<file path="config.mk">
export PLATFORM = asap7
export DESIGN_NAME = muller_c_rx_fifo
export DESIGN_NICKNAME = d
export VERILOG_FILES = /design/src/rtl/muller_c_pkg.sv /design/src/rtl/muller_c_sync.sv /design/src/rtl/muller_c_rx_fifo.sv
export SDC_FILE = /design/constraint.sdc
export NUM_CORES = 1
export LEC_CHECK = 0
export BUFFER_PORTS_ARGS = -buffer_cell BUFx4_ASAP7_75t_R
export CORE_ASPECT_RATIO = 1.4
export CORE_MARGIN = 1.2
export CORE_UTILIZATION = 29
export CORNER = BC
export CTS_CLUSTER_SIZE = 12
export DETAILED_ROUTE_END_ITERATION = 10
export SKIP_CTS_REPAIR_TIMING = 1
export SLEW_MARGIN = 10
export SYNTH_ARGS = -nofsm -noshare
export SYNTH_HDL_FRONTEND = slang
export SYNTH_SLANG_ARGS = --single-unit
</file>
<file path="constraint.sdc">
# times in ps, capacitances in fF
create_clock -name clk -period 340 [get_ports clk]
set_input_delay 0 -clock clk [delete_from_list [all_inputs] [get_ports clk]]
set_output_delay 0 -clock clk [all_outputs]
set_load 1 [all_outputs]
</file>
<file path="src/rtl/muller_c_pkg.sv">
// Shared types and defaults for the Muller C-element receive path.
package muller_c_pkg;

    localparam int unsigned DefDataW      = 4;
    localparam int unsigned DefDepth      = 4;
    localparam int unsigned DefSyncStages = 2;

    typedef enum logic [1:0] {
        StIdle,
        StStall,
        StAckHi
    } rx_state_e;

    function automatic int unsigned clog2(input int unsigned value);
        int unsigned result;
        result = 0;
        while ((32'd1 << result) < value) begin
            result++;
        end
        return result;
    endfunction

endpackage

</file>
<file path="src/rtl/muller_c_sync.sv">
// Flop-chain synchroniser for an asynchronous level entering the clock domain.
module muller_c_sync #(
    parameter int unsigned SYNC_STAGES = 2
) (
    input  logic clk,
    input  logic rst_n,
    input  logic async_in,
    output logic sync_out
);

    logic [SYNC_STAGES-1:0] chain_q;

    // The first flop samples async_in directly; nothing may sit in front of it.
    always_ff @(posedge clk or negedge rst_n) begin
        if (!rst_n) begin
            chain_q <= '0;
        end else begin
            chain_q <= {chain_q[SYNC_STAGES-2:0], async_in};
        end
    end

    assign sync_out = chain_q[SYNC_STAGES-1];

endmodule

</file>
<file path="src/rtl/muller_c_rx_fifo.sv">
// 4-phase handshake receiver for the C-element loop, buffering captured words
// in a small FIFO drained through a valid/ready stream.
module muller_c_rx_fifo
    import muller_c_pkg::*;
#(
    parameter int unsigned DATA_W      = DefDataW,
    parameter int unsigned DEPTH       = DefDepth,
    parameter int unsigned SYNC_STAGES = DefSyncStages,
    parameter int unsigned CNT_W       = 16
) (
    input  logic                   clk,
    input  logic                   rst_n,
    input  logic                   c_in,
    input  logic [DATA_W-1:0]      data_in,
    output logic                   ack_out,
    output logic [DATA_W-1:0]      m_data,
    output logic                   m_valid,
    input  logic                   m_ready,
    output logic [clog2(DEPTH):0]  level,
    output logic [CNT_W-1:0]       xfer_cnt,
    output logic                   stall
);

    localparam int unsigned AW = clog2(DEPTH);
    localparam int unsigned PW = AW + 1;

    logic              c_sync;
    rx_state_e         state_q, state_d;
    logic              push, pop, full;
    logic [PW-1:0]     wr_ptr_q, rd_ptr_q;
    logic [CNT_W-1:0]  xfer_cnt_q;
    logic [DATA_W-1:0] mem_q [DEPTH];

    muller_c_sync #(
        .SYNC_STAGES(SYNC_STAGES)
    ) u_c_sync (
        .clk     (clk),
        .rst_n   (rst_n),
        .async_in(c_in),
        .sync_out(c_sync)
    );

    // Pointers carry one extra wrap bit, so their difference is the occupancy.
    assign level   = wr_ptr_q - rd_ptr_q;
    assign full    = (level == PW'(DEPTH));
    assign m_valid = (level != '0);
    assign pop     = m_valid && m_ready;
    assign m_data  = mem_q[rd_ptr_q[AW-1:0]];

    always_comb begin
        state_d = state_q;
        push    = 1'b0;
        case (state_q)
            StIdle: begin
                if (c_sync) begin
                    if (!full) begin
                        push    = 1'b1;
                        state_d = StAckHi;
                    end else begin
                        state_d = StStall;
                    end
                end
            end
            // A request dropped while stalled is still captured once space frees.
            StStall: begin
                if (!full) begin
                    push    = 1'b1;
                    state_d = StAckHi;
                end
            end
            StAckHi: begin
                if (!c_sync) begin
                    state_d = StIdle;
                end
            end
            default: state_d = StIdle;
        endcase
    end

    always_ff @(posedge clk or negedge rst_n) begin
        if (!rst_n) begin
            state_q <= StIdle;
        end else begin
            state_q <= state_d;
        end
    end

    always_ff @(posedge clk or negedge rst_n) begin
        if (!rst_n) begin
            wr_ptr_q   <= '0;
            rd_ptr_q   <= '0;
            xfer_cnt_q <= '0;
            for (int unsigned i = 0; i < DEPTH; i++) begin
                mem_q[i] <= '0;
            end
        end else begin
            if (push) begin
                mem_q[wr_ptr_q[AW-1:0]] <= data_in;
                wr_ptr_q                <= wr_ptr_q + PW'(1);
                xfer_cnt_q              <= xfer_cnt_q + CNT_W'(1);
            end
            if (pop) begin
                rd_ptr_q <= rd_ptr_q + PW'(1);
            end
        end
    end

    assign ack_out  = (state_q == StAckHi);
    assign stall    = (state_q == StStall);
    assign xfer_cnt = xfer_cnt_q;

endmodule

</file>
==> impl_metrics.tcl, run 1 <==
set metrics [dict create \
    setup_viol 0 \
    nNetsFinal 305 \
    n_antenna_cell 0 \
    grt_use_total 0.0445 \
    p_leak_nw 20.3 \
    fin_crit_ps 292 \
    ys_warn_count 1 \
    min_path_type "primary input to flip-flop" \
    cts_buffers 5 \
    m4_wirelength_um 48 \
    cts.sinks 42 \
    route.m3.wl_um 303 \
    crit_chain "AND2x2 > FAx1 > XNOR2x1 > XNOR2x1 > INVx5 > AO221x1 > OR5x1 > XNOR2x2" \
    drtIter0Drc 56 \
    drc_errors 0 \
    clk_pin_slew_ps 18 \
    row_count 45 \
    synth.yosys.seq_area_share 0.502 \
    drive_gt1_frac 0.380 \
    synthCells 204 \
    initial_core_util 0.298 \
    worstSetupPathType "flip-flop to flip-flop" \
    post-route-period-util 0.858 \
    run_status "finished, final reports clean" \
    synthToLayoutAreaGrowth_pct 29.7 \
    core-area_um2 106 \
    via_count 2053 \
    critPathMaxFanout 15 \
    cts_max_level 2 \
    num-fill-cells 562 \
    reg2reg_to "xfer_cnt[13]" \
    yosysUniqueCellTypes 27 \
    drt-m2-wl_um 217 \
    reg2reg_depth 8 \
    final.setup.tns_ps 0 \
    hold_depth 4 \
    finalHoldViolations 0 \
    fmax_mhz 3430 \
    dieArea_um2 166 \
    root_buffer "BUFx4" \
    drv_slew 0 \
    syn_area_um2 31.7 \
    antenna_left 0 \
    multiInputGateArea_um2 13.4 \
    rsz0062_at_grt "false" \
    arrival_ps 320 \
    cp_slowest_cell "DFFASRHQNx1" \
    hold_end "mem_q[9]" \
    relSlewSlack 0.575 \
    hpwl_um 413 \
    first_global_vias 1879 \
    grt-ovfl-total 0 \
    max_stage_delay_ps 59 \
    grt_first_pass_wirelength_um 931 \
    powerDensity_nw_per_um2 25800 \
    insertion_delay_ps 42 \
    die_h_um 14.8 \
    hold_start "data_in[1]" \
    avgViaCountPerCell 5.30 \
    clockBufferDepth 2 \
    rrSetupSlack_ps 48 \
    drt-wirelength-per-cell_um 1.51 \
    synth_top_area_share 0.502 \
    placement.io_buffers 33 \
    worstReg2RegStart "wr_ptr_q[0]" \
    drtPass1Iterations 3 \
    worstMarginPinSlew_ps 136 \
    ys_top_cells_by_area "DFFASRHQNx1, XNOR2x2, NAND2x1" \
    ir_worst_vdd_mv 5.51 \
    synth_seq_cells 42 \
    cp.required_ps 369 \
    place.gp.congestion 0.536 \
    io_pins 34 \
    critPathLaunchType "flip-flop" \
    synth_top_area_cell "DFFASRHQNx1" \
    grt_max_degree 43 \
    fin_skew_ps 2.89 \
    die_width_um 11.2 \
    regArea_um2 15.9 \
    maxCapViolations 0 \
    post-route-util 0.387 \
    synth.avg_cell_area_um2 0.155 \
    crit_path_frequent_cell "XNOR2x1" \
    cts_tree "done" \
    wirelength_um 584 \
    cp-end-kind "flip-flop" \
]
layout by cell type (no fill, tap or decap), types with 2 or more instances in the layout:
master        n
TIEHIx1      42
OAI21x1       8
XNOR2x1       6
OR2x2         4
AND2x2        9
XNOR2x2      14
OR4x1        13
AO21x1       10
OA211x2       4
OR5x1         2
BUFx8         3
BUFx2        16
NAND2x1      23
BUFx4        38
INVx1        29
BUFx3         4
DFFASRHQNx1  42
OA21x2       16
OR3x1         5
through the flow:
step	cell area, um^2	setup WS, ps	instances	hold WS, ps	total power [mW]
2_1_floorplan	33.5	60.1	245	-16.9	0.796
3_3_place_gp	38.9	55.4	363	6.27	0.929
3_5_place_dp	38.9	51.9	363	6.46	0.934
4_1_cts	39.9	49.0	371	-40.5	1.07
5_1_grt	41.1	41.0	387	2.96	1.11
6_report	41.1	48.1	387	4.21	1.06
flip-flops by register name, indices dropped and copies added, names as in the netlist:
register	cells
mem_q	16
rd_ptr_q	3
state_q	2
u_c_sync.chain_q	2
wr_ptr_q	3
xfer_cnt	16
worst max-delay path by stage:
stage	endpoint	from	cells past startpoint	slack, ps
CTS	xfer_cnt[2]	wr_ptr_q[0]	8	49
global placement	xfer_cnt[2]	wr_ptr_q[0]	8	55
global route	xfer_cnt[2]	wr_ptr_q[0]	8	41
finish	xfer_cnt[13]	wr_ptr_q[0]	8	48
detailed placement	xfer_cnt[2]	wr_ptr_q[0]	8	52
floorplan	xfer_cnt[2]	rd_ptr_q[0]	10	60
cell type report:
cell class,count,share of cell area
tie,42,0.0447
sequential,42,0.387
tap,90,0.0638
timing repair buffer,53,0.119
clock buffer,8,0.0252
inverter,30,0.0333
multi-input combinational,122,0.327
power breakdown:
part           switching [mW]  internal (mW)  total (mW)
Clock                  0.0596         0.0748       0.134
Sequential             0.0681          0.270       0.338
Combinational           0.254          0.336       0.590
worst max-delay path: cells and delay by family (launching register included):
family / cells / cell delay [ps]
xor gates and xnor gates: 3 / 68
AOI/OAI and AO/OA: 1 / 49
adders and majority gates: 1 / 20
and+or+nand+nor: 2 / 67
buffers and inverters: 1 / 10
DFF: 1 / 59
cells by family after synthesis:
kind of cell | count (synthesis) | share of synthesized area
buf+inv | 39 | 0.0722
simple gates | 61 | 0.181
flops | 42 | 0.502
compound gates | 39 | 0.128
xor+xnor | 21 | 0.109
other cells | 1 | 0.00138
fa+ha+maj | 1 | 0.00644
per-layer routing:
layer	up-vias	share of wire	global-route usage
M1	788	-	-
M2	1155	0.37	0.0940
M3	91	0.52	0.0910
M4	19	0.082	0.0188
M5	0	0.024	0.0127
M6	0	0	0
M7	-	0	0
cells in the mapped netlist:
| master | count |
|---|---|
| OR2x2 | 4 |
| BUFx6f | 1 |
| OR3x4 | 1 |
| OR5x1 | 2 |
| XNOR2x2 | 14 |
| OAI21x1 | 8 |
| XOR2x2 | 1 |
| XNOR2x1 | 6 |
| AO221x1 | 1 |
| OR4x2 | 1 |
| NAND2x1 | 23 |
| AND4x1 | 1 |
| AO21x1 | 10 |
| BUFx2 | 7 |
| INVx5 | 1 |
| OR3x1 | 5 |
| FAx1 | 1 |
| DFFASRHQNx1 | 42 |
| NOR2x1 | 1 |
| TIEHIx1 | 1 |
| BUFx12f | 1 |
| OA21x2 | 16 |
| OR4x1 | 13 |
| OA211x2 | 4 |
| AND2x4 | 1 |
| AND2x2 | 9 |
| INVx1 | 29 |
No activity file was read; power rests on OpenSTA's default activity.
==> inputs of run 2 (changes only) <==
--- a/config.mk
+++ b/config.mk
@@ -10,6 +10,7 @@
 export CORE_MARGIN = 1.2
 export CORE_UTILIZATION = 29
 export CORNER = BC
+export CTS_BUF_LIST = BUFx8_ASAP7_75t_R
 export CTS_CLUSTER_SIZE = 12
 export DETAILED_ROUTE_END_ITERATION = 10
 export SKIP_CTS_REPAIR_TIMING = 1
==> run 2 against run 1 <==
Against the previous run:
- flip-flop and latch count is the same
- via count grew 0.34%
- global-route usage is essentially flat
- sequential power is essentially flat
- register-to-register slack is essentially flat
- clock skew shrank 0.31 ps
- design area grew 0.53%
==> impl_metrics.tcl, run 2 (synthesized netlist as in run 1, its figures left out) <==
set metrics [dict create \
    run_status "finished, final reports clean" \
    critPathLaunchType "flip-flop" \
    fmax_mhz 3430 \
    drt-m2-wl_um 222 \
    placement.io_buffers 33 \
    crit_chain "AND2x2 > FAx1 > XNOR2x1 > XNOR2x1 > INVx5 > AO221x1 > OR5x1 > XNOR2x2" \
    post-route-period-util 0.858 \
    post-place-ws_ps 51.9 \
    cts_buffers 5 \
    fin_skew_ps 2.58 \
    grt_max_degree 43 \
    rsz0062_at_grt "false" \
    dieArea_um2 166 \
    fin_ws_ps 48.2 \
    drt-wirelength-per-cell_um 1.52 \
    fin_crit_ps 292 \
    setup_viol 0 \
    drtPass1Iterations 4 \
    cts.sinks 42 \
    clk_pin_slew_ps 13 \
    routed.top_layer "M5" \
    critPathMaxFanout 15 \
    drtIter0Drc 68 \
    drive_gt1_frac 0.376 \
    layout_common_cells "DFFASRHQNx1, TIEHIx1, BUFx4" \
    grt_use_total 0.0446 \
    maxCapViolations 0 \
    p_clk_frac 0.153 \
    via_count 2060 \
    core-area_um2 106 \
    drv_slew 0 \
    worstMarginPinSlew_ps 140 \
    crit_path_frequent_cell "XNOR2x1" \
    power_frac_comb 0.538 \
    final.setup.tns_ps 0 \
    nNetsFinal 303 \
    p_leak_nw 20.6 \
    synthToLayoutAreaGrowth_pct 30.4 \
    cts_tree "done" \
    num-fill-cells 559 \
    drc_errors 0 \
    die_h_um 14.8 \
    antenna_left 0 \
    cts_max_level 2 \
    min_path_type "primary input to flip-flop" \
    first_global_vias 1855 \
    postPlaceCellArea_um2 38.9 \
    grt-ovfl-total 0 \
    max_stage_delay_ps 57 \
    grt_first_pass_wirelength_um 935 \
    relSlewSlack 0.561 \
    whs_ps 2.51 \
    wirelength_um 585 \
    worstSetupPathType "flip-flop to flip-flop" \
    place.gp.congestion 0.536 \
    m4_wirelength_um 44 \
    hpwl_um 413 \
    root_buffer "BUFx8" \
    final_area_um2 41.3 \
    internal_power_mw 0.712 \
    cp-end-kind "flip-flop" \
    route.m3.wl_um 304 \
    initial_core_util 0.298 \
    n_antenna_cell 0 \
    finalHoldViolations 0 \
    row_count 45 \
    seqPwrFrac 0.309 \
    arrival_ps 314 \
    cp_slowest_cell "DFFASRHQNx1" \
    ir_worst_vdd_mv 5.54 \
    io_pins 34 \
    clockBufferDepth 2 \
    avgViaCountPerCell 5.35 \
    cp.required_ps 362 \
    p_sw_mw 0.385 \
    die_width_um 11.2 \
    p_sw_frac 0.351 \
    finalPower_mw 1.10 \
    powerDensity_nw_per_um2 26600 \
    insertion_delay_ps 37 \
]
[run 2: changes by cell type in the layout (fill, tap and decap cells not counted), sizes merged]
cell / delta
BUF: -2
[run 2: cell type report]
| cell class | instances | area, um^2 | share of cell area |
|---|---|---|---|
| clock buffers | 8 | 1.40 | 0.0339 |
| well taps | 90 | 2.62 | 0.0635 |
| flip-flops and latches | 42 | 15.9 | 0.385 |
| tie cells | 42 | 1.84 | 0.0444 |
| repair buffers | 51 | 4.74 | 0.115 |
| multi-input cells | 122 | 13.4 | 0.325 |
| inverters | 30 | 1.37 | 0.0332 |
[run 2: worst max-delay path, delay by kind of cell (launching register included)]
family                     cells  cell delay [ps]
AOI/OAI and AO/OA              1               49
DFF                            1               57
and+or+nand+nor                2               67
xor gates and xnor gates       3               68
adders and majority gates      1               20
buffers and inverters          1               10
[run 2: power by group through the flow]
| stage | Sequential, mW | Clock [mW] | Combinational, mW |
|---|---|---|---|
| 2_1_floorplan | 0.337 | 0 | 0.459 |
| 3_3_place_gp | 0.343 | 0 | 0.587 |
| 3_5_place_dp | 0.343 | 0 | 0.591 |
| 4_1_cts | 0.340 | 0.171 | 0.593 |
| 5_1_grt | 0.344 | 0.177 | 0.622 |
| 6_report | 0.339 | 0.168 | 0.590 |
[run 2: path summary, 6_finish.rpt]
| path | slack [ps] | startpoint | end | depth (start not counted) |
|---|---|---|---|---|
| worst max-delay path | 48 | wr_ptr_q[0] | xfer_cnt[13] | 8 |
| worst min-delay path | 3 | c_in | u_c_sync.chain_q[0] | 4 |
| worst max register to register | 48 | wr_ptr_q[0] | xfer_cnt[13] | 8 |
| worst min register to register | 31 | u_c_sync.chain_q[0] | u_c_sync.chain_q[1] | 1 |
| max in group asynchronous | 295 | rst_n | xfer_cnt[9] | 3 |
| min in group asynchronous | 16 | rst_n | mem_q[8] | 3 |
[run 2: routing by layer]
layer,track usage,vias to the layer above
M7,0,-
M6,0,0
M5,0.0127,0
M4,0.0188,18
M3,0.0905,81
M2,0.0954,1177
M1,-,784
[run 2: per-stage QoR]
stage               cells   util
CTS                   371  0.379
floorplan             245      -
finish                385  0.389
global placement      363  0.366
detailed placement    363  0.366
global route          385  0.389
==> inputs of run 3 (changes only) <==
--- a/config.mk
+++ b/config.mk
@@ -5,6 +5,7 @@
 export SDC_FILE = /design/constraint.sdc
 export NUM_CORES = 1
 export LEC_CHECK = 0
+export ABC_AREA = 1
 export BUFFER_PORTS_ARGS = -buffer_cell BUFx4_ASAP7_75t_R
 export CORE_ASPECT_RATIO = 1.4
 export CORE_MARGIN = 1.2
@@ -13,6 +14,7 @@
 export CTS_BUF_LIST = BUFx8_ASAP7_75t_R
 export CTS_CLUSTER_SIZE = 12
 export DETAILED_ROUTE_END_ITERATION = 10
+export RECOVER_POWER = 100
 export SKIP_CTS_REPAIR_TIMING = 1
 export SLEW_MARGIN = 10
 export SYNTH_ARGS = -nofsm -noshare
==> run 3 against run 2 <==
Against the previous run:
- clock-buffer cell count fell by 3
- power decreased by 4.6%
- cell count is 6.5% higher
- critical path depth rose by 1
- flip-flop and latch count unchanged
- combinational power about the same
- non-clock buffer count is 6 lower
- utilization decreased by 0.66 points
- die area is 5.3% higher
- synthesized area up 6.6%
- design area rose by 4.2%
- global-route usage about the same
- critical path type unchanged
- largest power group unchanged
==> impl_metrics.tcl, run 3 <==
set metrics [dict create \
    powerDensity_nw_per_um2 24300 \
    cp-end-kind "flip-flop" \
    synth_seq_cells 42 \
    n_antenna_cell 0 \
    clockBufferDepth 2 \
    drtPass1Iterations 3 \
    final.setup.tns_ps 0 \
    nNetsFinal 326 \
    synth.yosys.seq_area_share 0.471 \
    fin_skew_ps 2.21 \
    hpwl_um 458 \
    grt_max_degree 43 \
    wirelength_um 601 \
    drt-m2-wl_um 222 \
    rsz0062_at_grt "false" \
    synth_top_area_share 0.471 \
    reg2reg_depth 9 \
    seqPwrFrac 0.304 \
    min_path_type "primary input to flip-flop" \
    drv_slew 0 \
    ir_worst_vdd_mv 4.26 \
    m4_wirelength_um 41 \
    whs_ps 0.581 \
    worstSetupPathType "flip-flop to flip-flop" \
    first_global_vias 2128 \
    p_leak_nw 19.6 \
    place.gp.congestion 0.539 \
    cts.sinks 42 \
    cts_buffers 5 \
    fin_crit_ps 303 \
    layout_common_cells "INVx1, DFFASRHQNx1, TIEHIx1" \
    synthToLayoutAreaGrowth_pct 27.5 \
    io_pins 34 \
    finalPower_mw 1.05 \
    row_count 46 \
    synth_most_common_cell "DFFASRHQNx1" \
    clk_pin_slew_ps 12 \
    rrSetupSlack_ps 37 \
    grt_use_total 0.0444 \
    regArea_um2 15.9 \
    yosysUniqueCellTypes 23 \
    cts_max_level 2 \
    maxCapViolations 0 \
    hold_start "m_ready" \
    fmax_mhz 3300 \
    worstReg2RegStart "wr_ptr_q[0]" \
    post-route-period-util 0.890 \
    cts_tree "done" \
    crit_start "wr_ptr_q[0]" \
    worstMarginPinSlew_ps 141 \
    insertion_delay_ps 37 \
    root_buffer "BUFx8" \
    arrival_ps 326 \
    antenna_left 0 \
    final_area_um2 43.1 \
    core-area_um2 113 \
    dieArea_um2 175 \
    p_clk_frac 0.132 \
    num-fill-cells 603 \
    die_h_um 15.2 \
    synth_top_area_cell "DFFASRHQNx1" \
    ys_warn_count 1 \
    finalHoldViolations 0 \
    dominantRegCellSynth "DFFASRHQNx1" \
    p_sw_mw 0.413 \
    via_count 2124 \
    internal_power_mw 0.634 \
    grt_first_pass_wirelength_mm 1.00 \
    ys_top_cells_by_area "DFFASRHQNx1, XOR2x2, OAI21x1" \
    drtIter0Drc 35 \
    synth.cells.most_frequent "DFFASRHQNx1, INVx1, NAND2x1" \
    p_sw_frac 0.395 \
    hold_end "rd_ptr_q[0]" \
    power_frac_comb 0.565 \
    hold_depth 4 \
    syn_area_um2 33.8 \
    routed.top_layer "M5" \
    relSlewSlack 0.560 \
    setup_viol 0 \
    postPlaceCellArea_um2 41.4 \
    avgViaCountPerCell 5.18 \
    reg2reg_to "wr_ptr_q[2]" \
    drive_gt1_frac 0.267 \
    drc_errors 0 \
    cp.required_ps 363 \
    critPathLaunchType "flip-flop" \
    route.m3.wl_um 315 \
    placement.io_buffers 33 \
    synthCells 228 \
    run_status "finished, final reports clean" \
    multiInputGateArea_um2 15.4 \
    initial_core_util 0.300 \
    critPathMaxFanout 14 \
    synth.avg_cell_area_um2 0.148 \
    synthArstFlopShare 1.00 \
    drt-wirelength-per-cell_um 1.47 \
    die_width_um 11.5 \
    grt-ovfl-total 0 \
]
run 3: worst max-delay path by stage:
stage | cells past startpoint | endpoint
2_1_floorplan | 9 | wr_ptr_q[1]
4_1_cts | 10 | xfer_cnt[5]
5_1_grt | 10 | mem_q[3]
6_report | 9 | wr_ptr_q[2]
3_3_place_gp | 10 | xfer_cnt[5]
3_5_place_dp | 10 | xfer_cnt[5]
run 3: routing by layer:
layer | vias up | GRT usage
M1 | 843 | -
M2 | 1173 | 0.0847
M3 | 87 | 0.0957
M4 | 21 | 0.0178
M5 | 0 | 0.0173
M6 | 0 | 0
M7 | - | 0
run 3: area by class of cell:
cell class	instances	area share
tie	42	0.0427
tap	92	0.0623
timing repair buffer	45	0.0985
sequential	42	0.370
inverter	42	0.0433
clock buffer	5	0.0203
clock inverter	3	0.00474
multi-input combinational	139	0.358
run 3: critical path, stage by stage, from the launching register on:
cell and delay (ps):
DFFASRHQNx1 51, INVx1 25, NOR2x1 15, FAx1 19, XOR2x2 33, XOR2x2 27
AOI21x1 21, BUFx2 39, NAND2x2 34, XOR2x1 21
run 3: through the flow:
step	util	std cells	worst slack (ps)
after global routing	0.382	410	22.3
final	0.382	410	37.4
after floorplan	-	269	89.2
after detailed placement	0.368	393	52.4
after global placement	0.368	393	57.0
after CTS	0.377	401	50.1
run 3: cells by family (layout without fill, tap and decap cells):
| group | after synthesis | count (layout) | share of synthesized area |
|---|---|---|---|
| AO/OA/AOI/OAI | 53 | 53 | 0.169 |
| XOR/XNOR | 18 | 18 | 0.0859 |
| adder cells (fa/ha/maj) | 1 | 1 | 0.00604 |
| buffers and inverters | 46 | 95 | 0.0703 |
| flip-flops | 42 | 42 | 0.471 |
| other | 1 | 42 | 0.00129 |
| AND/OR/NAND/NOR | 67 | 67 | 0.196 |
run 3: power by group through the flow:
stage / Sequential [mW] / Combinational, mW / Clock (mW)
after floorplan: 0.316 / 0.464 / 0
after global placement: 0.322 / 0.601 / 0
after detailed placement: 0.323 / 0.603 / 0
after CTS: 0.319 / 0.605 / 0.140
after global routing: 0.323 / 0.623 / 0.145
final: 0.318 / 0.591 / 0.138
